This design was run with a modified .lib file in place of the original IHP SG13G2 PDK's. Gate delays, capacitances and power were changed (see the excerpt below), so these are not the results of the original IHP SG13G2. The PDK's .lef, .gds and wire RC files are unchanged.

[config.mk]
export PLATFORM = ihp-sg13g2
export DESIGN_NAME = time_report_scheduler_flat
export DESIGN_NICKNAME = d
export VERILOG_FILES = /design/src/rtl/time_report_scheduler_if.sv /design/src/rtl/time_report_scheduler.sv /design/src/flat_wrapper.sv
export SDC_FILE = /design/constraint.sdc
export NUM_CORES = 1
export LEC_CHECK = 0
export BUFFER_PORTS_ARGS = -buffer_cell sg13g2_buf_4
export CAP_MARGIN = 20
export CORE_MARGIN = 25
export CORE_UTILIZATION = 55
export CTS_CLUSTER_SIZE = 6
export DETAILED_ROUTE_END_ITERATION = 8
export HOLD_SLACK_MARGIN = 0.06
export LIB_FILES = /design/modified/sg13g2_stdcell_typ_1p20V_25C.lib
export MAX_ROUTING_LAYER = Metal4
export PLACE_DENSITY = 0.79
export SYNTH_ARGS = -nofsm -noshare
export SYNTH_HDL_FRONTEND = slang
export SYNTH_SLANG_ARGS = --single-unit
export TNS_END_PERCENT = 5
[constraint.sdc]
create_clock -name clk -period 2.3 [get_ports clk]
set_clock_uncertainty 0.15 [all_clocks]
set_input_delay 0.115 -clock clk [delete_from_list [all_inputs] [get_ports clk]]
set_output_delay 0.115 -clock clk [all_outputs]
set_load 0.005 [all_outputs]
[src/rtl/time_report_scheduler_if.sv]
// Byte-level link between the time report scheduler, the watch datapath
// (time fields, request) and the UART transmitter (tx_* handshake).
//   req                  single-cycle report request
//   hour/min/sec/cs      current time fields
//   tx_busy/tx_done      transmitter status and per-byte completion pulse
//   tx_start/tx_data     byte launch strobe and byte value
//   busy/frame_done/err  frame status towards the requester
// The scheduler attaches through the slave modport; its environment uses master.
interface time_report_scheduler_if;
    logic       req;
    logic [4:0] hour;
    logic [5:0] min;
    logic [5:0] sec;
    logic [6:0] cs;
    logic       tx_busy;
    logic       tx_done;
    logic       tx_start;
    logic [7:0] tx_data;
    logic       busy;
    logic       frame_done;
    logic       err;

    modport master (
        output req, hour, min, sec, cs, tx_busy, tx_done,
        input  tx_start, tx_data, busy, frame_done, err
    );

    modport slave (
        input  req, hour, min, sec, cs, tx_busy, tx_done,
        output tx_start, tx_data, busy, frame_done, err
    );
endinterface

[src/rtl/time_report_scheduler.sv]
// Sends the current time as "HH:MM:SS.CC\r\n" (or "HH:MM:SS\r\n" when EN_CS=0)
// through a byte-oriented UART transmitter, one byte per tx_start/tx_done pair.
// Ports:
//   clk    system clock
//   reset  synchronous, active-low reset
//   link   slave side of time_report_scheduler_if (request, time fields,
//          transmitter handshake, busy/frame_done/err status)
// A request that arrives while a frame is running queues exactly one follow-up
// frame, which re-samples the time when it starts. A byte whose tx_done does
// not arrive within TIMEOUT cycles aborts the frame with an err pulse.
module time_report_scheduler #(
    parameter bit          EN_CS   = 1'b1,
    parameter int unsigned TIMEOUT = 1000000
) (
    input logic                    clk,
    input logic                    reset,
    time_report_scheduler_if.slave link
);
    localparam int unsigned IDX_W = 4;
    localparam int unsigned TMR_W = (TIMEOUT > 1) ? $clog2(TIMEOUT) : 1;
    localparam logic [IDX_W-1:0] IDX_LAST = EN_CS ? IDX_W'(12) : IDX_W'(9);

    localparam logic [2:0] S_IDLE  = 3'd0;
    localparam logic [2:0] S_LOAD  = 3'd1;
    localparam logic [2:0] S_ISSUE = 3'd2;
    localparam logic [2:0] S_WAIT  = 3'd3;
    localparam logic [2:0] S_NEXT  = 3'd4;

    logic [2:0]       state,   state_nxt;
    logic             pending, pending_nxt;
    logic [IDX_W-1:0] idx,     idx_nxt;
    logic [TMR_W-1:0] timer,   timer_nxt;
    logic [4:0]       hour_q,  hour_nxt;
    logic [5:0]       min_q,   min_nxt;
    logic [5:0]       sec_q,   sec_nxt;
    logic [6:0]       cs_q,    cs_nxt;
    logic             start_q, start_nxt;
    logic [7:0]       data_q,  data_nxt;
    logic             busy_q,  busy_nxt;
    logic             done_q,  done_nxt;
    logic             err_q,   err_nxt;
    logic [7:0]       cur_byte;

    function automatic logic [7:0] tens_ascii(input logic [6:0] v);
        return 8'h30 + 8'(v / 7'd10);
    endfunction

    function automatic logic [7:0] ones_ascii(input logic [6:0] v);
        return 8'h30 + 8'(v % 7'd10);
    endfunction

    // Byte at the current frame position, built from the LOAD-time snapshot.
    always_comb begin
        cur_byte = 8'h00;
        case (idx)
            IDX_W'(0):  cur_byte = tens_ascii(7'(hour_q));
            IDX_W'(1):  cur_byte = ones_ascii(7'(hour_q));
            IDX_W'(2):  cur_byte = 8'h3A;
            IDX_W'(3):  cur_byte = tens_ascii(7'(min_q));
            IDX_W'(4):  cur_byte = ones_ascii(7'(min_q));
            IDX_W'(5):  cur_byte = 8'h3A;
            IDX_W'(6):  cur_byte = tens_ascii(7'(sec_q));
            IDX_W'(7):  cur_byte = ones_ascii(7'(sec_q));
            IDX_W'(8):  cur_byte = EN_CS ? 8'h2E : 8'h0D;
            IDX_W'(9):  cur_byte = EN_CS ? tens_ascii(cs_q) : 8'h0A;
            IDX_W'(10): cur_byte = ones_ascii(cs_q);
            IDX_W'(11): cur_byte = 8'h0D;
            IDX_W'(12): cur_byte = 8'h0A;
            default:    cur_byte = 8'h00;
        endcase
    end

    // Next-state and registered-output logic.
    always_comb begin
        state_nxt   = state;
        pending_nxt = pending;
        idx_nxt     = idx;
        timer_nxt   = timer;
        hour_nxt    = hour_q;
        min_nxt     = min_q;
        sec_nxt     = sec_q;
        cs_nxt      = cs_q;
        start_nxt   = 1'b0;
        data_nxt    = data_q;
        busy_nxt    = busy_q;
        done_nxt    = 1'b0;
        err_nxt     = 1'b0;

        if (link.req && (state != S_IDLE)) begin
            pending_nxt = 1'b1;
        end

        case (state)
            S_IDLE: begin
                if (link.req || pending) begin
                    state_nxt = S_LOAD;
                end
            end
            S_LOAD: begin
                hour_nxt    = link.hour;
                min_nxt     = link.min;
                sec_nxt     = link.sec;
                cs_nxt      = link.cs;
                // The queued request is consumed here; a request landing on
                // this very cycle queues the next frame instead of being lost.
                pending_nxt = link.req;
                busy_nxt    = 1'b1;
                idx_nxt     = '0;
                state_nxt   = S_ISSUE;
            end
            S_ISSUE: begin
                if (!link.tx_busy) begin
                    start_nxt = 1'b1;
                    data_nxt  = cur_byte;
                    timer_nxt = '0;
                    state_nxt = S_WAIT;
                end
            end
            S_WAIT: begin
                if (link.tx_done) begin
                    state_nxt = S_NEXT;
                end else if (timer == TMR_W'(TIMEOUT - 1)) begin
                    err_nxt     = 1'b1;
                    busy_nxt    = 1'b0;
                    pending_nxt = 1'b0;
                    state_nxt   = S_IDLE;
                end else begin
                    timer_nxt = timer + TMR_W'(1);
                end
            end
            S_NEXT: begin
                if (idx == IDX_LAST) begin
                    done_nxt  = 1'b1;
                    busy_nxt  = 1'b0;
                    state_nxt = S_IDLE;
                end else begin
                    idx_nxt   = idx + IDX_W'(1);
                    state_nxt = S_ISSUE;
                end
            end
            default: begin
                state_nxt = S_IDLE;
            end
        endcase
    end

    // State and output registers.
    always_ff @(posedge clk) begin
        if (!reset) begin
            state   <= S_IDLE;
            pending <= 1'b0;
            idx     <= '0;
            timer   <= '0;
            hour_q  <= '0;
            min_q   <= '0;
            sec_q   <= '0;
            cs_q    <= '0;
            start_q <= 1'b0;
            data_q  <= 8'h00;
            busy_q  <= 1'b0;
            done_q  <= 1'b0;
            err_q   <= 1'b0;
        end else begin
            state   <= state_nxt;
            pending <= pending_nxt;
            idx     <= idx_nxt;
            timer   <= timer_nxt;
            hour_q  <= hour_nxt;
            min_q   <= min_nxt;
            sec_q   <= sec_nxt;
            cs_q    <= cs_nxt;
            start_q <= start_nxt;
            data_q  <= data_nxt;
            busy_q  <= busy_nxt;
            done_q  <= done_nxt;
            err_q   <= err_nxt;
        end
    end

    assign link.tx_start   = start_q;
    assign link.tx_data    = data_q;
    assign link.busy       = busy_q;
    assign link.frame_done = done_q;
    assign link.err        = err_q;
endmodule

[src/flat_wrapper.sv]
// flat-port wrapper written by rule: the top's interface ports become plain ports
module time_report_scheduler_flat 
#(
    parameter bit          EN_CS   = 1'b1,
    parameter int unsigned TIMEOUT = 1000000
)
  (clk, reset, link_req, link_hour, link_min, link_sec, link_cs, link_tx_busy, link_tx_done, link_tx_start, link_tx_data, link_busy, link_frame_done, link_err);
  time_report_scheduler_if link_i ();
  input logic clk;
  input logic reset;
  input wire logic [$bits(link_i.req)-1:0] link_req;
  input wire logic [$bits(link_i.hour)-1:0] link_hour;
  input wire logic [$bits(link_i.min)-1:0] link_min;
  input wire logic [$bits(link_i.sec)-1:0] link_sec;
  input wire logic [$bits(link_i.cs)-1:0] link_cs;
  input wire logic [$bits(link_i.tx_busy)-1:0] link_tx_busy;
  input wire logic [$bits(link_i.tx_done)-1:0] link_tx_done;
  output wire logic [$bits(link_i.tx_start)-1:0] link_tx_start;
  output wire logic [$bits(link_i.tx_data)-1:0] link_tx_data;
  output wire logic [$bits(link_i.busy)-1:0] link_busy;
  output wire logic [$bits(link_i.frame_done)-1:0] link_frame_done;
  output wire logic [$bits(link_i.err)-1:0] link_err;
  assign link_i.req = link_req;
  assign link_i.hour = link_hour;
  assign link_i.min = link_min;
  assign link_i.sec = link_sec;
  assign link_i.cs = link_cs;
  assign link_i.tx_busy = link_tx_busy;
  assign link_i.tx_done = link_tx_done;
  assign link_tx_start = link_i.tx_start;
  assign link_tx_data = link_i.tx_data;
  assign link_busy = link_i.busy;
  assign link_frame_done = link_i.frame_done;
  assign link_err = link_i.err;
  time_report_scheduler #(.EN_CS(EN_CS), .TIMEOUT(TIMEOUT)) u_core (.clk(clk), .reset(reset), .link(link_i));
endmodule
[ihp-sg13g2_excerpts/config.mk]
# From ihp-sg13g2/config.mk (excerpt)
# A value set with ?= is a default, which the design's own settings replace.
export DONT_USE_CELLS += \
sg13g2_lgcp_1 \
sg13g2_sighold \
sg13g2_slgcp_1 \
sg13g2_dfrbp_2
export CORE_MARGIN ?= 17.5
export PLACE_DENSITY ?= 0.65
export MIN_ROUTING_LAYER    ?= Metal2
export MAX_ROUTING_LAYER    ?= Metal5
[ihp-sg13g2_excerpts/tech.lef]
# From ihp-sg13g2/lef/sg13g2_tech.lef (excerpt)
LAYER Metal1
  TYPE ROUTING ;
  DIRECTION HORIZONTAL ;
  PITCH 0.42 ;
  WIDTH 0.16 ;
END Metal1
LAYER Metal2
  TYPE ROUTING ;
  DIRECTION VERTICAL ;
  PITCH 0.48 ;
  WIDTH 0.20 ;
END Metal2
LAYER Metal3
  TYPE ROUTING ;
  DIRECTION HORIZONTAL ;
  PITCH 0.42 ;
  WIDTH 0.20 ;
END Metal3
LAYER Metal4
  TYPE ROUTING ;
  DIRECTION VERTICAL ;
  PITCH 0.48 ;
  WIDTH 0.20 ;
END Metal4
LAYER Metal5
  TYPE ROUTING ;
  DIRECTION HORIZONTAL ;
  PITCH 0.42 ;
  WIDTH 0.20 ;
END Metal5
# From ihp-sg13g2/lef/sg13g2_stdcell.lef (excerpt)
SITE CoreSite
  CLASS CORE ;
  SIZE 0.48 BY 3.78 ;
END CoreSite
[ihp-sg13g2_excerpts/setRC.tcl]
# From ihp-sg13g2/setRC.tcl (excerpt)
# Resistance in kohm and capacitance in pF, per um of wire. Final timing uses extracted values instead.
set_layer_rc -layer Metal2 -resistance 2.53519E-03 -capacitance 1.69121E-04
set_layer_rc -layer Metal3 -resistance 1.54329E-03 -capacitance 1.82832E-04
set_layer_rc -layer Metal4 -resistance 6.31424E-04 -capacitance 1.66454E-04
set_layer_rc -layer Metal5 -resistance 6.84051E-04 -capacitance 8.57431E-05
set_wire_rc -signal -resistance 2.07259E-03 -capacitance 1.73072E-04
set_wire_rc -clock -resistance 2.48603E-03 -capacitance 1.44812E-04
[ihp-sg13g2_excerpts/modified/cells.lib]
/* modified .lib (not the original values) */
/* Excerpt of the modified library that the flow read. Cells: for some kinds of gate, the type with
   the most instances after synthesis of the first run. Some cells of the worst setup path after
   layout of the first run are included. Delay tables are given for some arcs of that path, cut to
   the rows and columns near its slews and loads. Of an arc's conditions, only those that set its
   delay on the path are kept. The other tables are samples, cut to their first index points.
   Everything else is left out. */
/* /design/modified/sg13g2_stdcell_typ_1p20V_25C.lib (modified) */
library (sg13g2_stdcell_typ_1p20V_25C) {
  delay_model : table_lookup;
  capacitive_load_unit (1,pf);
  leakage_power_unit : "1pW";
  time_unit : "1ns";
  voltage_unit : "1V";
  nom_voltage : 1.2;
  power_lut_template (POWER_7x7ds1) {
    variable_1 : input_transition_time;
    variable_2 : total_output_net_capacitance;
  }
  lu_table_template (TIMING_DELAY_7x7ds1) {
    variable_1 : input_net_transition;
    variable_2 : total_output_net_capacitance;
  }
  power_lut_template (passive_POWER_7x1ds1) {
    variable_1 : input_transition_time;
  }
  cell (sg13g2_a21oi_1) {
    area : 9.072;
    cell_leakage_power : 127.069;
    pin (Y) {
      direction : "output";
      function : "!((A1*A2)+B1)";
      max_capacitance : 0.3;
      timing () {
        related_pin : "A2";
        timing_sense : negative_unate;
        timing_type : combinational;
        cell_fall (TIMING_DELAY_7x7ds1) {
          index_1 ("0.174, 0.3294");
          index_2 ("0.001, 0.0234");
          values ( \
            "0.171023, 0.388816", \
            "0.22026, 0.488551" \
          );
        }
      }
    }
    pin (A1) {
      direction : "input";
      capacitance : 0.00313448;
      rise_capacitance : 0.00310536;
      fall_capacitance : 0.0031636;
    }
    pin (A2) {
      direction : "input";
      capacitance : 0.00317147;
      rise_capacitance : 0.00321965;
      fall_capacitance : 0.00312329;
    }
    pin (B1) {
      direction : "input";
      capacitance : 0.00299342;
      rise_capacitance : 0.00306675;
      fall_capacitance : 0.0029201;
    }
  }
  cell (sg13g2_a21oi_2) {
    area : 14.5152;
    pin (Y) {
      direction : "output";
      function : "!((A1*A2)+B1)";
      max_capacitance : 0.6;
      timing () {
        related_pin : "A2";
        timing_sense : negative_unate;
        timing_type : combinational;
        cell_fall (TIMING_DELAY_7x7ds1) {
          index_1 ("0.0186, 0.0966, 0.174");
          index_2 ("0.001, 0.0468");
          values ( \
            "0.0761559, 0.25792", \
            "0.12847, 0.327833", \
            "0.16201, 0.388175" \
          );
        }
      }
    }
    pin (A1) {
      direction : "input";
      capacitance : 0.00604556;
      rise_capacitance : 0.00598843;
      fall_capacitance : 0.00610268;
    }
    pin (A2) {
      direction : "input";
      capacitance : 0.00632349;
      rise_capacitance : 0.00641821;
      fall_capacitance : 0.00622877;
    }
    pin (B1) {
      direction : "input";
      capacitance : 0.00586571;
      rise_capacitance : 0.00601292;
      fall_capacitance : 0.0057185;
    }
  }
  cell (sg13g2_a221oi_1) {
    area : 14.5152;
    pin (Y) {
      direction : "output";
      function : "!((A1*A2)+(B1*B2)+C1)";
      max_capacitance : 0.3;
      timing () {
        related_pin : "B2";
        timing_sense : negative_unate;
        timing_type : combinational;
        when : "(A1 * !A2 * B1 * !C1)";
        cell_rise (TIMING_DELAY_7x7ds1) {
          index_1 ("0.0186, 0.0966, 0.174");
          index_2 ("0.001, 0.0234");
          values ( \
            "0.200718, 0.573903", \
            "0.254819, 0.631293", \
            "0.294504, 0.681318" \
          );
        }
      }
    }
    pin (A1) {
      direction : "input";
      capacitance : 0.00308521;
      rise_capacitance : 0.0030589;
      fall_capacitance : 0.00311152;
    }
    pin (A2) {
      direction : "input";
      capacitance : 0.00312257;
      rise_capacitance : 0.00317279;
      fall_capacitance : 0.00307236;
    }
    pin (B1) {
      direction : "input";
      capacitance : 0.00304151;
      rise_capacitance : 0.00303286;
      fall_capacitance : 0.00305016;
    }
    pin (B2) {
      direction : "input";
      capacitance : 0.00314141;
      rise_capacitance : 0.00320866;
      fall_capacitance : 0.00307418;
    }
    pin (C1) {
      direction : "input";
      capacitance : 0.00297014;
      rise_capacitance : 0.0030507;
      fall_capacitance : 0.00288957;
    }
  }
  cell (sg13g2_and2_1) {
    area : 9.072;
    cell_leakage_power : 143.114;
    pin (X) {
      direction : "output";
      function : "(A*B)";
      max_capacitance : 0.3;
      timing () {
        related_pin : "A";
        timing_sense : positive_unate;
        timing_type : combinational;
        cell_rise (TIMING_DELAY_7x7ds1) {
          index_1 ("0.0186, 0.0966, 0.174");
          index_2 ("0.001, 0.0234");
          values ( \
            "0.0974573, 0.198571", \
            "0.144776, 0.24732", \
            "0.175828, 0.279587" \
          );
        }
      }
    }
    pin (A) {
      direction : "input";
      capacitance : 0.00261884;
      rise_capacitance : 0.0026207;
      fall_capacitance : 0.00261696;
    }
    pin (B) {
      direction : "input";
      capacitance : 0.0026122;
      rise_capacitance : 0.00266718;
      fall_capacitance : 0.00255722;
    }
  }
  cell (sg13g2_buf_1) {
    area : 7.2576;
    cell_leakage_power : 126.865;
    pin (X) {
      direction : "output";
      function : "A";
      max_capacitance : 0.3;
      timing () {
        related_pin : "A";
        timing_sense : positive_unate;
        timing_type : combinational;
        cell_rise (TIMING_DELAY_7x7ds1) {
          index_1 ("0.0186, 0.0966");
          index_2 ("0.001, 0.0234");
          values ( \
            "0.0516889, 0.119928", \
            "0.0862933, 0.155197" \
          );
        }
      }
    }
    pin (A) {
      direction : "input";
      capacitance : 0.0024671;
      rise_capacitance : 0.00249908;
      fall_capacitance : 0.00243511;
    }
  }
  cell (sg13g2_buf_2) {
    area : 9.072;
    pin (X) {
      direction : "output";
      function : "A";
      max_capacitance : 0.6;
      timing () {
        related_pin : "A";
        timing_sense : positive_unate;
        timing_type : combinational;
        cell_rise (TIMING_DELAY_7x7ds1) {
          index_1 ("0.0186, 0.0966, 0.174");
          index_2 ("0.001, 0.0468, 0.078");
          values ( \
            "0.058311, 0.13125, 0.176766", \
            "0.0972487, 0.171312, 0.216778", \
            "0.122442, 0.198046, 0.243582" \
          );
        }
      }
    }
    pin (A) {
      direction : "input";
      capacitance : 0.00285499;
      rise_capacitance : 0.00290267;
      fall_capacitance : 0.00280732;
    }
  }
  cell (sg13g2_dfrbpq_1) {
    area : 48.9888;
    cell_leakage_power : 622.83;
    pin (Q) {
      direction : "output";
      function : "IQ";
      max_capacitance : 0.3;
      timing () {
        related_pin : "CLK";
        timing_sense : non_unate;
        timing_type : rising_edge;
        cell_rise (TIMING_DELAY_7x7ds1) {
          index_1 ("0.0186, 0.0966, 0.174");
          index_2 ("0.0234, 0.039");
          values ( \
            "0.327903, 0.392011", \
            "0.384359, 0.448638", \
            "0.42217, 0.486433" \
          );
        }
      }
    }
    pin (CLK) {
      direction : "input";
      capacitance : 0.00274198;
      rise_capacitance : 0.00293966;
      fall_capacitance : 0.00251136;
      internal_power () {
        rise_power (passive_POWER_7x1ds1) {
          index_1 ("0.0186, 0.0966, 0.174");
          values ( \
            "0.0162388, 0.0156709, 0.0157097" \
          );
        }
      }
    }
    pin (D) {
      direction : "input";
      capacitance : 0.00140542;
      rise_capacitance : 0.00139543;
      fall_capacitance : 0.00141542;
    }
    pin (RESET_B) {
      direction : "input";
      capacitance : 0.00503579;
      rise_capacitance : 0.00504562;
      fall_capacitance : 0.0050276;
    }
    ff (IQ,IQN) {
      clear : "RESET_B'";
      clocked_on : "CLK";
      next_state : "D";
    }
  }
  cell (sg13g2_inv_1) {
    area : 5.4432;
    cell_leakage_power : 102.695;
    pin (Y) {
      direction : "output";
      function : "!(A)";
      max_capacitance : 0.3;
      timing () {
        related_pin : "A";
        timing_sense : negative_unate;
        timing_type : combinational;
        cell_rise (TIMING_DELAY_7x7ds1) {
          index_1 ("0.0186, 0.0966");
          index_2 ("0.001, 0.0234");
          values ( \
            "0.0329035, 0.135835", \
            "0.0637334, 0.203806" \
          );
        }
      }
    }
    pin (A) {
      direction : "input";
      capacitance : 0.00346961;
      rise_capacitance : 0.00353223;
      fall_capacitance : 0.00340701;
    }
  }
  cell (sg13g2_mux2_1) {
    area : 18.144;
    cell_leakage_power : 290.68;
    pin (X) {
      direction : "output";
      function : "(!S*A0)+(S*A1)";
      max_capacitance : 0.3;
      timing () {
        related_pin : "A0";
        timing_sense : positive_unate;
        timing_type : combinational;
        cell_rise (TIMING_DELAY_7x7ds1) {
          index_1 ("0.0186, 0.0966, 0.174");
          index_2 ("0.001, 0.0234, 0.039");
          values ( \
            "0.125198, 0.23711, 0.307454", \
            "0.181476, 0.293915, 0.364412", \
            "0.219773, 0.333627, 0.404351" \
          );
        }
      }
      internal_power () {
        related_pin : "S";
        rise_power (POWER_7x7ds1) {
          index_1 ("0.0186, 0.0966");
          index_2 ("0.001, 0.0234");
          values ( \
            "0.0161567, 0.0168341", \
            "0.0159941, 0.0166372" \
          );
        }
      }
    }
    pin (A0) {
      direction : "input";
      capacitance : 0.00261372;
      rise_capacitance : 0.00265363;
      fall_capacitance : 0.0025738;
    }
    pin (A1) {
      direction : "input";
      capacitance : 0.00271153;
      rise_capacitance : 0.00275129;
      fall_capacitance : 0.00267178;
    }
    pin (S) {
      direction : "input";
      capacitance : 0.00474729;
      rise_capacitance : 0.00479079;
      fall_capacitance : 0.00470379;
    }
  }
  cell (sg13g2_nand2_1) {
    area : 7.2576;
    cell_leakage_power : 95.0574;
    pin (Y) {
      direction : "output";
      function : "!(A*B)";
      max_capacitance : 0.3;
      timing () {
        related_pin : "A";
        timing_sense : negative_unate;
        timing_type : combinational;
        cell_rise (TIMING_DELAY_7x7ds1) {
          index_1 ("0.0186, 0.0966");
          index_2 ("0.001, 0.0234, 0.039");
          values ( \
            "0.0222636, 0.0851231, 0.127494", \
            "0.0428315, 0.126923, 0.170805" \
          );
        }
      }
    }
    pin (A) {
      direction : "input";
      capacitance : 0.00291479;
      rise_capacitance : 0.00295692;
      fall_capacitance : 0.00287266;
    }
    pin (B) {
      direction : "input";
      capacitance : 0.0030079;
      rise_capacitance : 0.00312699;
      fall_capacitance : 0.0028888;
    }
  }
  cell (sg13g2_nor2_1) {
    area : 7.2576;
    cell_leakage_power : 97.8497;
    pin (Y) {
      direction : "output";
      function : "!(A+B)";
      max_capacitance : 0.3;
      timing () {
        related_pin : "A";
        timing_sense : negative_unate;
        timing_type : combinational;
        cell_rise (TIMING_DELAY_7x7ds1) {
          index_1 ("0.0186, 0.0966");
          index_2 ("0.001, 0.0234");
          values ( \
            "0.0662777, 0.273209", \
            "0.103665, 0.322383" \
          );
        }
      }
    }
    pin (A) {
      direction : "input";
      capacitance : 0.00380085;
      rise_capacitance : 0.00376523;
      fall_capacitance : 0.00383647;
    }
    pin (B) {
      direction : "input";
      capacitance : 0.00364882;
      rise_capacitance : 0.00374096;
      fall_capacitance : 0.00355668;
    }
  }
  cell (sg13g2_o21ai_1) {
    area : 9.072;
    cell_leakage_power : 229.218;
    pin (Y) {
      direction : "output";
      function : "!((A1+A2)*B1)";
      max_capacitance : 0.3;
      timing () {
        related_pin : "A1";
        timing_sense : negative_unate;
        timing_type : combinational;
        cell_rise (TIMING_DELAY_7x7ds1) {
          index_1 ("0.0966, 0.174");
          index_2 ("0.001, 0.0234");
          values ( \
            "0.14779, 0.39685", \
            "0.17652, 0.439836" \
          );
        }
      }
      internal_power () {
        related_pin : "B1";
        rise_power (POWER_7x7ds1) {
          index_1 ("0.0186, 0.0966, 0.174");
          index_2 ("0.001, 0.0234");
          values ( \
            "0.0021922, 0.00285698", \
            "0.00199367, 0.00255146", \
            "0.00218561, 0.00236421" \
          );
        }
      }
    }
    pin (A1) {
      direction : "input";
      capacitance : 0.00431558;
      rise_capacitance : 0.00443415;
      fall_capacitance : 0.00419702;
    }
    pin (A2) {
      direction : "input";
      capacitance : 0.00427597;
      rise_capacitance : 0.00451525;
      fall_capacitance : 0.00403668;
    }
    pin (B1) {
      direction : "input";
      capacitance : 0.00410833;
      rise_capacitance : 0.00422351;
      fall_capacitance : 0.00399314;
    }
  }
  cell (sg13g2_or2_1) {
    area : 9.072;
    cell_leakage_power : 198.768;
    pin (X) {
      direction : "output";
      function : "(A+B)";
      max_capacitance : 0.3;
      timing () {
        related_pin : "A";
        timing_sense : positive_unate;
        timing_type : combinational;
        cell_rise (TIMING_DELAY_7x7ds1) {
          index_1 ("0.0186, 0.0966, 0.174");
          index_2 ("0.001, 0.0234, 0.039");
          values ( \
            "0.0868047, 0.188405, 0.255292", \
            "0.144037, 0.246443, 0.313412", \
            "0.180945, 0.284691, 0.351596" \
          );
        }
      }
    }
    pin (A) {
      direction : "input";
      capacitance : 0.00286375;
      rise_capacitance : 0.00285279;
      fall_capacitance : 0.0028747;
    }
    pin (B) {
      direction : "input";
      capacitance : 0.00266466;
      rise_capacitance : 0.00272479;
      fall_capacitance : 0.00260451;
    }
  }
  cell (sg13g2_tiehi) {
    area : 7.2576;
    cell_leakage_power : 80.1312;
    pin (L_HI) {
      direction : "output";
      function : "1";
    }
  }
  cell (sg13g2_xnor2_1) {
    area : 14.5152;
    cell_leakage_power : 198.662;
    pin (Y) {
      direction : "output";
      function : "!(A^B)";
      max_capacitance : 0.3;
      timing () {
        related_pin : "A";
        timing_sense : non_unate;
        timing_type : combinational;
        cell_rise (TIMING_DELAY_7x7ds1) {
          index_1 ("0.0186, 0.0966");
          index_2 ("0.001, 0.0234");
          values ( \
            "0.0739787, 0.253524", \
            "0.111435, 0.297273" \
          );
        }
      }
    }
    pin (A) {
      direction : "input";
      capacitance : 0.0053407;
      rise_capacitance : 0.00537223;
      fall_capacitance : 0.00530917;
    }
    pin (B) {
      direction : "input";
      capacitance : 0.00483389;
      rise_capacitance : 0.00485413;
      fall_capacitance : 0.00481366;
    }
  }
}
The following results are with the modified .lib, not the original.
### The excerpt's cells in the synthesized netlist of the first run

Cells by type:

| library cell | number | area (sq um) |
|---|---|---|
| dfrbpq_1 | 62 | 3037.3 |
| nor2_1 | 44 | 319.3 |
| o21ai_1 | 42 | 381.0 |
| a21oi_1 | 40 | 362.9 |
| nand2_1 | 36 | 261.3 |
| and2_1 | 35 | 317.5 |
| mux2_1 | 28 | 508.0 |
| buf_1 | 23 | 166.9 |
| xnor2_1 | 17 | 246.8 |
| inv_1 | 14 | 76.2 |
| a221oi_1 | 13 | 188.7 |
| buf_2 | 6 | 54.4 |
| or2_1 | 6 | 54.4 |
| a21oi_2 | 1 | 14.5 |
| tiehi | 1 | 7.3 |
| types not in the excerpt (24) | 150 | 1772.3 |
| all cells | 518 | 7768.9 |

### Slew, load and delay along the final worst setup path of the first run

Extracted parasitics: loads include the wires, and delays are computed at the effective capacitance, not at the whole load.

| start of the path | value |
|---|---|
| path kind | flip-flop to flip-flop |
| clock arrival at the launching flip-flop | 0.3550 ns |

Arc by arc:

| library cell | arc | edges | wire delay to the input (ns) | input transition (ns) | fanout | output load (pF) | arc delay (ns) |
|---|---|---|---|---|---|---|---|
| dfrbpq_1 | CLK->Q | rise->rise | 0.0000 | 0.0342 | 5 | 0.0240 | 0.3416 |
| buf_2 | A->X | rise->rise | 0.0003 | 0.1531 | 4 | 0.0166 | 0.1411 |
| buf_1 | A->X | rise->rise | 0.0002 | 0.0502 | 3 | 0.0195 | 0.1221 |
| buf_2 | A->X | rise->rise | 0.0002 | 0.0905 | 8 | 0.0509 | 0.1734 |
| a21oi_2 | A2->Y | rise->fall | 0.0014 | 0.1150 | 1 | 0.0049 | 0.1541 |
| a221oi_1 | B2->Y | fall->rise | 0.0000 | 0.1067 | 1 | 0.0085 | 0.3863 |
| a21oi_1 | B1->Y | rise->fall | 0.0001 | 0.3218 | 1 | 0.0049 | 0.1738 |
| o21ai_1 | A1->Y | fall->rise | 0.0000 | 0.1642 | 1 | 0.0079 | 0.2539 |
| a21oi_1 | A2->Y | rise->fall | 0.0001 | 0.1874 | 1 | 0.0022 | 0.1870 |

| at the end point | value |
|---|---|
| arrival time | 2.2908 ns |
| data required time | 2.2825 ns |
| setup slack | -0.0083 ns |

The following results are with the modified .lib, not the original.
==> flow_summary.yaml, run 1 <==
floorplan:
  die_w_um: 169
  well_tap_count: 0
  io_pins: 41
  core_area_sq_mm: 0.0138
  dieArea_sq_mm: 0.0285
  initial_core_util_pct: 56.2
  rows: 31
  die_y_um: 169
worst_setup_path:
  r2r-end: "u_core.link.tx_data[3]$_SDFFE_PN0P_"
  worstSetupPathType: "flip-flop to flip-flop"
  worst_r2r_path_depth: 8
  r2r_setup_slack_ps: -8
  start_kind: "flip-flop"
  r2r_start: "u_core.cs_q[5]$_SDFFE_PN0P_"
  path_max_fanout: 8
  crit_arrival_ps: 2290
  cp.required_ps: 2280
  end_kind: "flip-flop"
route:
  drt_pass1_iterations: 4
  drc: 0
  viasPerCell: 5.85
  finalWirelength_um: 15300
  vias: 4079
  wire_per_inst_um: 22.0
  drt-initial-drc-count: 244
  drtAntennaViolNets: 0
sta:
  slew_violations: 0
  fin_crit_sh_pct: 100
  drv_fanout: 1
  max_slew_margin_pct: 83.4
  setup_violations: 1
  period_minus_slack_ps: 2310
  fmax_ghz: 0.433
  tns_ps: -8.28
  tightest_slew_ps: 416
  hold_ws_ps: 120
  layout_setup_ws_ps: -8.28
  finalHoldViolCount: 0
  rsz0062_at_grt: "yes"
grt:
  antenna_found_initial: 0
  first_global_vias: 4062
  grt_pass1_wl_um: 24700
  grt_max_degree: 17
  grt.total_usage_pct: 10.3
  overflow: 0
power:
  ir_worst_vdd_mv: 4.83
  finalPower_mw: 3.74
  leakage_nw: 414
  pwr_density_cell_mw_per_mm2: 383
cells_and_area:
  antenna_cells: 0
  final_core_util_pct: 70.5
  finish.net_count: 726
  areaGrowthSynthToFinish_pct: 25.6
  num-fill-cells: 664
  layout-drive-gt1-share_pct: 14.5
hold_path:
  holdPathStages: 5
  min-delay-start: "link_tx_busy"
  hold_class: "input port to flip-flop"
  holdPathEnd: "u_core.state[0]$_SDFFE_PN0P_"
yosys:
  syn-cell-area_sq_mm: 0.00777
  avgSynthCellArea_sq_um: 15.0
  synth_top_flop_cell: "dfrbpq_1"
  synth_seq_area_share_pct: 39.1
  synthDistinctLibCells: 39
  syn-instance-count: 518
  ys_ff_latch: 62
  ys_warn_count: 1
cts:
  cts.root.buffer_cell: "buf_4"
  clk_latency_ps: 360
  cts_tree: "built"
  h-tree-depth: 4
  clk_pin_slew_worst_paths_ps: 30
  cts_buffers: 17
  clock-sinks: 62
  cts_buffer_depth: 2
flow_run:
  cap_violations: 0
placed_design:
  dpl.hpwl_um: 11700
  post-place-ws_ps: -50.7
  gp_congestion: 0.628
  io_buffer_count: 38
run_status:
  violations: "max-fanout violations, negative setup slack"
  status: "finished with violations"
[timing repair]
item | in CTS | in global routing
pin swaps | 4 | 12
endpoints found under the setup margin | 3 | 20
hold buffers | 27 | 0
endpoints found under the hold margin | 32 | 0
setup buffers | 2 | 1
resized for setup | 2 | 16
[layout by cell type (no fill, tap or decap), drive strengths merged]
| master | count |
|---|---|
| nand3 | 13 |
| and3 | 3 |
| nand4 | 9 |
| nand2 | 36 |
| a21oi | 41 |
| xor2 | 10 |
| and2 | 35 |
| nor2b | 28 |
| a22oi | 10 |
| a221oi | 13 |
| a21o | 5 |
| xnor2 | 17 |
| inv | 14 |
| nor2 | 47 |
| nand2b | 17 |
| or3 | 1 |
| dlygate4sd3 | 27 |
| buf | 133 |
| o21ai | 42 |
| dfrbpq | 62 |
| nand3b | 5 |
| nor3 | 19 |
| or2 | 6 |
| tielo | 2 |
| and4 | 2 |
| mux2 | 29 |
| nor4 | 8 |
| or4 | 1 |
| tiehi | 62 |
[worst max-delay path by stage]
stage                                 start                                  end  slack, ps  depth (start not counted)
2_1_floorplan  u_core.min_q[4]$_SDFFE_PN0P_  u_core.link.tx_data[1]$_SDFFE_PN0P_         60                          8
3_3_place_gp   u_core.min_q[4]$_SDFFE_PN0P_  u_core.link.tx_data[1]$_SDFFE_PN0P_         50                          7
3_5_place_dp   u_core.min_q[4]$_SDFFE_PN0P_  u_core.link.tx_data[1]$_SDFFE_PN0P_        -50                          7
4_1_cts        u_core.min_q[1]$_SDFFE_PN0P_  u_core.link.tx_data[3]$_SDFFE_PN0P_          1                          7
5_1_grt        u_core.timer[6]$_SDFFE_PN0P_         u_core.timer[9]$_SDFFE_PN0P_       -140                          8
6_report        u_core.cs_q[5]$_SDFFE_PN0P_  u_core.link.tx_data[3]$_SDFFE_PN0P_         -8                          8
[worst max-delay path: stages (launching register included)]
cell and delay, ps:
dfrbpq_1 340, buf_2 140, buf_1 120, buf_2 170, a21oi_2 150, a221oi_1 390
a21oi_1 170, o21ai_1 250, a21oi_1 190
[where the power goes]
| part | total, mW | internal, mW | switching, mW |
|---|---|---|---|
| registers | 2.28 | 2.25 | 0.0370 |
| clock network | 0.898 | 0.585 | 0.313 |
| logic | 0.556 | 0.330 | 0.225 |
[cell families after synthesis]
| kind of cell | synth area share, % |
|---|---|
| DFF | 39.1 |
| xor gates and xnor gates | 5.04 |
| buffers and inverters | 7.54 |
| other | 0.187 |
| AOI/OAI and AO/OA | 14.4 |
| muxes | 6.80 |
| and+or+nand+nor | 26.9 |
[routing by layer]
metal	track usage (%)	up-vias	share of wire, %	wire [um]
Metal1	-	2120	-	-
Metal3	9.66	172	37	5670
Metal2	20.8	1787	56	8600
Metal5	-	-	0	0
Metal4	0.585	0	6.9	1060
[synthesized netlist by cell type, types with 2 or more instances]
| library cell | number | share of area [%] |
|---|---|---|
| xor2_1 | 10 | 1.9 |
| a21o_1 | 5 | 0.82 |
| and2_1 | 35 | 4.1 |
| nand3_1 | 13 | 1.5 |
| buf_1 | 23 | 2.1 |
| xnor2_1 | 17 | 3.2 |
| a21oi_1 | 40 | 4.7 |
| buf_4 | 7 | 1.3 |
| and3_1 | 3 | 0.49 |
| nand3b_1 | 5 | 0.82 |
| nand4_1 | 9 | 1.3 |
| nor4_2 | 2 | 0.56 |
| buf_2 | 6 | 0.70 |
| dfrbpq_1 | 62 | 39 |
| nor2_2 | 3 | 0.42 |
| mux2_1 | 28 | 6.5 |
| nor4_1 | 6 | 0.84 |
| nor3_1 | 18 | 2.1 |
| a22oi_1 | 10 | 1.4 |
| and4_1 | 2 | 0.37 |
| or2_1 | 6 | 0.70 |
| buf_8 | 6 | 1.8 |
| nand2b_2 | 2 | 0.37 |
| nand2b_1 | 15 | 1.8 |
| nor2b_1 | 21 | 2.5 |
| o21ai_1 | 42 | 4.9 |
| nor2b_2 | 7 | 1.1 |
| inv_1 | 14 | 0.98 |
| nand2_1 | 36 | 3.4 |
| nor2_1 | 44 | 4.1 |
| a221oi_1 | 13 | 2.4 |
[stage by stage]
step                      area, sq um  std cells
final                            9760        697
after floorplan                  8220        580
after global routing             9760        697
after CTS                        9700        696
after global placement           8830        648
after detailed placement         8830        648
[state kept, by name (all words and copies together) (netlist names)]
name,count
u_core.cs_q,7
u_core.idx,4
u_core.link.tx_data,6
u_core.sec_q,6
u_core.hour_q,5
u_core.state,3
u_core.link.tx_start,1
u_core.link.frame_done,1
u_core.link.busy,1
u_core.timer,20
u_core.pending,1
u_core.link.err,1
u_core.min_q,6
[layout make-up]
cell class / count / area [sq um] / area share (%)
multi-input combinational: 397 / 4170 / 42.8
sequential: 62 / 3040 / 31.2
timing repair buffer: 141 / 1590 / 16.3
tie: 64 / 464 / 4.76
clock buffer: 19 / 410 / 4.20
inverter: 14 / 76.2 / 0.781
Power figures use the tool's default switching activity.
==> run 2: changes to the inputs <==
--- a/config.mk
+++ b/config.mk
@@ -7,14 +7,13 @@
 export LEC_CHECK = 0
 export BUFFER_PORTS_ARGS = -buffer_cell sg13g2_buf_4
 export CAP_MARGIN = 20
-export CORE_MARGIN = 25
 export CORE_UTILIZATION = 55
 export CTS_CLUSTER_SIZE = 6
 export DETAILED_ROUTE_END_ITERATION = 8
 export HOLD_SLACK_MARGIN = 0.06
 export LIB_FILES = /design/modified/sg13g2_stdcell_typ_1p20V_25C.lib
 export MAX_ROUTING_LAYER = Metal4
-export PLACE_DENSITY = 0.79
+export PLACE_DENSITY_LB_ADDON = 0.25
 export SYNTH_ARGS = -nofsm -noshare
 export SYNTH_HDL_FRONTEND = slang
 export SYNTH_SLANG_ARGS = --single-unit
The following results are with the modified .lib, not the original.
==> run 2 against run 1 <==
Effect of this change:
- the flow still finishes with violations (max-fanout violations, negative setup slack)
- worst setup slack got worse by 2.6 ps
- sequential power about the same
- global-route usage increased by 2.0 points
- count of clock-buffer cells in the layout unchanged
- utilization decreased by 0.48 points
- largest cell class unchanged
- design area decreased by 0.28%
- clock power increased by 1%
- hold slack got worse by 1.5 ps
- critical path depth unchanged
==> flow_summary.yaml, run 2 (same netlist as run 1, synthesis figures left out) <==
floorplan:
  well_tap_count: 0
  io_pins: 41
  initial_core_util_pct: 55.9
  die_w_um: 154
  die_y_um: 154
  dieArea_sq_mm: 0.0237
  rows: 31
  core_area_sq_mm: 0.0139
sta:
  slew_violations: 0
  tightest_slew_ps: 428
  layout_setup_ws_ps: -10.9
  tns_ps: -15.9
  period_minus_slack_ps: 2310
  setup_violations: 2
  fmax_ghz: 0.433
  max_slew_margin_pct: 82.9
  fin_crit_sh_pct: 100
  finalHoldViolCount: 0
  drv_fanout: 1
  rsz0062_at_grt: "yes"
worst_setup_path:
  r2r_setup_slack_ps: -10
  cp_top_family: "simple AND/OR/NAND/NOR gates"
  worstPathBufferInverterCount: 1
  end_kind: "flip-flop"
  path_max_fanout: 5
  crit_chain: "or4_1, nor4_2, and3_2, a21o_1, buf_2, nor3_2, xnor2_1, nor2_1"
  max_stage_delay_ps: 340
  worstSetupPathType: "flip-flop to flip-flop"
  cp.required_ps: 2300
  crit_arrival_ps: 2310
  critPathSlowestCell: "or4_1"
  start_kind: "flip-flop"
placed_design:
  io_buffer_count: 38
  gp_congestion: 0.599
  post-place-ws_ps: -77.6
  dpl.hpwl_um: 11600
flow_run:
  cap_violations: 0
power:
  ir_worst_vdd_mv: 9.17
  pwr_density_cell_mw_per_mm2: 384
  leakage_nw: 419
  finalPower_mw: 3.73
cells_and_area:
  layout_commonest_cell: "buf_1"
  finish.net_count: 724
  layout-drive-gt1-share_pct: 14.0
  num-fill-cells: 669
  largest_reg_flops: 20
  seqCellArea_sq_mm: 0.00304
  top_register: "u_core.timer"
  final_core_util_pct: 70.0
  most-common-layout-cells: "buf_1, tiehi, dfrbpq_1"
  areaGrowthSynthToFinish_pct: 25.2
  reg_top3: "u_core.timer: 20 flops, u_core.cs_q: 7 flops"
  multi_input_area_sq_mm: 0.00416
  antenna_cells: 0
route:
  drt-initial-drc-count: 317
  wire_per_inst_um: 21.0
  drt_pass1_iterations: 4
  dr_wl_metal3_um: 5990
  drc: 0
  metal4WireLength_um: 674
  vias: 3999
  viasPerCell: 5.75
  finalWirelength_um: 14600
  drtAntennaViolNets: 0
  drt-metal2-wl_um: 7910
grt:
  grt_pass1_wl_um: 24400
  first_global_vias: 4071
  grt.total_usage_pct: 12.3
  antenna_found_initial: 0
  overflow: 0
  grt_max_degree: 17
cts:
  cts_tree: "built"
  cts_buffers: 17
  clk_latency_ps: 360
  clk_pin_slew_worst_paths_ps: 30
  clock-sinks: 62
  cts_buffer_depth: 2
  cts.root.buffer_cell: "buf_4"
  h-tree-depth: 4
run_status:
  violations: "max-fanout violations, negative setup slack"
  status: "finished with violations"
hold_path:
  hold_class: "input port to flip-flop"
-- run 2: path summary, 6_finish.rpt --
| check | startpoint | to | cells after the start |
|---|---|---|---|
| worst max register to register | u_core.timer[6]$_SDFFE_PN0P_ | u_core.timer[6]$_SDFFE_PN0P_ | 8 |
| worst min-delay path | link_tx_busy | u_core.state[0]$_SDFFE_PN0P_ | 5 |
| worst min register to register | u_core.timer[5]$_SDFFE_PN0P_ | u_core.timer[5]$_SDFFE_PN0P_ | 2 |
| worst max-delay path | u_core.timer[6]$_SDFFE_PN0P_ | u_core.timer[6]$_SDFFE_PN0P_ | 8 |
-- run 2: repair_timing --
action / in CTS / in global routing
pin swaps: 1 / 13
setup buffers: 1 / 2
hold buffers: 27 / 0
endpoints found under the setup margin: 3 / 22
endpoints found under the hold margin: 36 / 0
resized for setup: 0 / 16
-- run 2: worst register-to-register path: stages (launching register included) --
cell and delay, ps:
dfrbpq_2 280, or4_1 340, nor4_2 240, and3_2 310, a21o_1 280, buf_2 150
nor3_2 80, xnor2_1 160, nor2_1 120
-- run 2: stage by stage --
step / std cells / hold slack [ps] / area [sq um]
after CTS: 693 / 99.5 / 9670
after global placement: 646 / 210 / 8810
after floorplan: 580 / 168 / 8220
after detailed placement: 646 / 212 / 8810
final: 695 / 119 / 9730
after global routing: 695 / 91.9 / 9730
-- run 2: final cells by class --
| class | count | share of cell area (%) |
|---|---|---|
| multi-input combinational | 397 | 42.7 |
| sequential | 62 | 31.3 |
| timing repair buffer | 139 | 16.2 |
| tie | 64 | 4.77 |
| clock buffer | 19 | 4.21 |
| inverter | 14 | 0.802 |
-- run 2: power by group --
part	switching, mW	internal, mW
Clock	0.321	0.585
Sequential	0.0381	2.25
Combinational	0.219	0.324
-- run 2: layer usage --
metal	up-vias	global-route usage, %	share of wire [%]
Metal1	2122	-	-
Metal2	1751	23.4	54
Metal3	126	12.7	41
Metal4	0	0.541	4.6
Metal5	-	-	0
==> run 3: changes to the inputs <==
--- a/config.mk
+++ b/config.mk
@@ -14,6 +14,7 @@
 export LIB_FILES = /design/modified/sg13g2_stdcell_typ_1p20V_25C.lib
 export MAX_ROUTING_LAYER = Metal4
 export PLACE_DENSITY_LB_ADDON = 0.25
+export SKIP_CTS_REPAIR_TIMING = 1
 export SYNTH_ARGS = -nofsm -noshare
 export SYNTH_HDL_FRONTEND = slang
 export SYNTH_SLANG_ARGS = --single-unit
The following results are with the modified .lib, not the original.
==> run 3 against run 2 <==
Effect of this change:
- the flow still finishes with violations (max-fanout violations, negative setup slack)
- die area unchanged
- count of clock-buffer cells in the layout unchanged
- design area unchanged
- first-iteration DRC count increased by 15%
- via count decreased by 0.33%
- fmax about the same
- utilization unchanged
- sequential share of layout area unchanged
- wire length about the same
- register-to-register slack about the same
- flip-flop and latch count unchanged
==> flow_summary.yaml, run 3 (same netlist as run 1, synthesis figures left out) <==
floorplan:
  dieArea_sq_mm: 0.0237
  io_pins: 41
  initial_core_util_pct: 55.9
  die_w_um: 154
  well_tap_count: 0
  die_y_um: 154
  core_area_sq_mm: 0.0139
  rows: 31
sta:
  max_slew_margin_pct: 82.2
  slew_violations: 0
  fmax_ghz: 0.432
  tns_ps: -18.8
  drv_fanout: 1
  fin_crit_sh_pct: 101
  tightest_slew_ps: 445
  layout_setup_ws_ps: -13.2
  hold_ws_ps: 119
  period_minus_slack_ps: 2310
  finalHoldViolCount: 0
  rsz0062_at_grt: "yes"
  setup_violations: 2
cells_and_area:
  largest_reg_flops: 20
  finish.net_count: 724
  fin_area_sq_mm: 0.00973
  final_cells: 695
  areaGrowthSynthToFinish_pct: 25.2
  reg_top3: "u_core.timer: 20 flops, u_core.cs_q: 7 flops"
  num-fill-cells: 669
  final_core_util_pct: 70.0
  antenna_cells: 0
  most-common-layout-cells: "buf_1, tiehi, dfrbpq_1"
  layout_commonest_cell: "buf_1"
  layout-drive-gt1-share_pct: 14.0
  top_register: "u_core.timer"
cts:
  cts_buffers: 17
  cts_tree: "built"
  cts_buffer_depth: 2
  clock-sinks: 62
  h-tree-depth: 4
  clk_pin_slew_worst_paths_ps: 30
  clk_latency_ps: 360
  cts.root.buffer_cell: "buf_4"
grt:
  antenna_found_initial: 0
  grt_pass1_wl_um: 23900
  overflow: 0
  first_global_vias: 3962
  grt.total_usage_pct: 12.1
  grt_max_degree: 17
run_status:
  status: "finished with violations"
  violations: "max-fanout violations, negative setup slack"
power:
  finalPower_mw: 3.73
  ir_worst_vdd_mv: 9.16
  pwr_density_cell_mw_per_mm2: 384
  leakage_nw: 419
route:
  drc: 0
  drt_pass1_iterations: 4
  viasPerCell: 5.74
  vias: 3986
  wire_per_inst_um: 21.0
  drtAntennaViolNets: 0
  finalWirelength_um: 14600
  drt-initial-drc-count: 365
placed_design:
  post-place-ws_ps: -77.6
  place_inst: 646
  io_buffer_count: 38
  dpl.hpwl_um: 11600
  gp_congestion: 0.599
  placed_area_sq_mm: 0.00881
worst_setup_path:
  start_kind: "flip-flop"
  crit_arrival_ps: 2310
  path_max_fanout: 5
  end_kind: "flip-flop"
  cp.required_ps: 2300
  worstSetupPathType: "flip-flop to flip-flop"
hold_path:
  hold_class: "input port to flip-flop"
flow_run:
  cap_violations: 0
run 3: cell counts in the layout (fill, tap and decap cells not counted):
Identical to the previous run, type by type.
run 3: layer usage:
| metal | up-vias | global-route usage (%) | wire [um] |
|---|---|---|---|
| Metal3 | 146 | 12.6 | 5940 |
| Metal4 | 0 | 0.522 | 856 |
| Metal1 | 2121 | - | - |
| Metal2 | 1719 | 23.0 | 7780 |
| Metal5 | - | - | 0 |
run 3: power by group:
part,switching [mW],total [mW],internal (mW)
clock network,0.322,0.907,0.585
logic,0.217,0.541,0.323
registers,0.0377,2.28,2.25
total,0.577,3.73,3.15
run 3: critical path, stage by stage, from the launching register on:
cell and delay (ps):
dfrbpq_2 280, or4_1 340, nor4_2 240, and3_2 310
a21o_1 280, buf_2 150, nor3_2 70, xnor2_1 160
nor2_1 120
run 3: area by class of cell:
type	instances	area (sq um)	share of cell area (%)
Clock buffer	19	410	4.21
Sequential cell	62	3040	31.3
Tie cell	64	464	4.77
Timing Repair Buffer	139	1570	16.2
Inverter	14	78.0	0.802
Multi-Input combinational cell	397	4160	42.7
run 3: worst paths after layout:
check	from	endpoint	slack [ps]	cells past startpoint
worst max register to register	u_core.timer[6]$_SDFFE_PN0P_	u_core.timer[6]$_SDFFE_PN0P_	-10	8
worst min-delay path	link_tx_busy	u_core.state[0]$_SDFFE_PN0P_	120	5
worst min register to register	u_core.timer[5]$_SDFFE_PN0P_	u_core.timer[5]$_SDFFE_PN0P_	360	2
worst max-delay path	u_core.timer[6]$_SDFFE_PN0P_	u_core.timer[6]$_SDFFE_PN0P_	-10	8
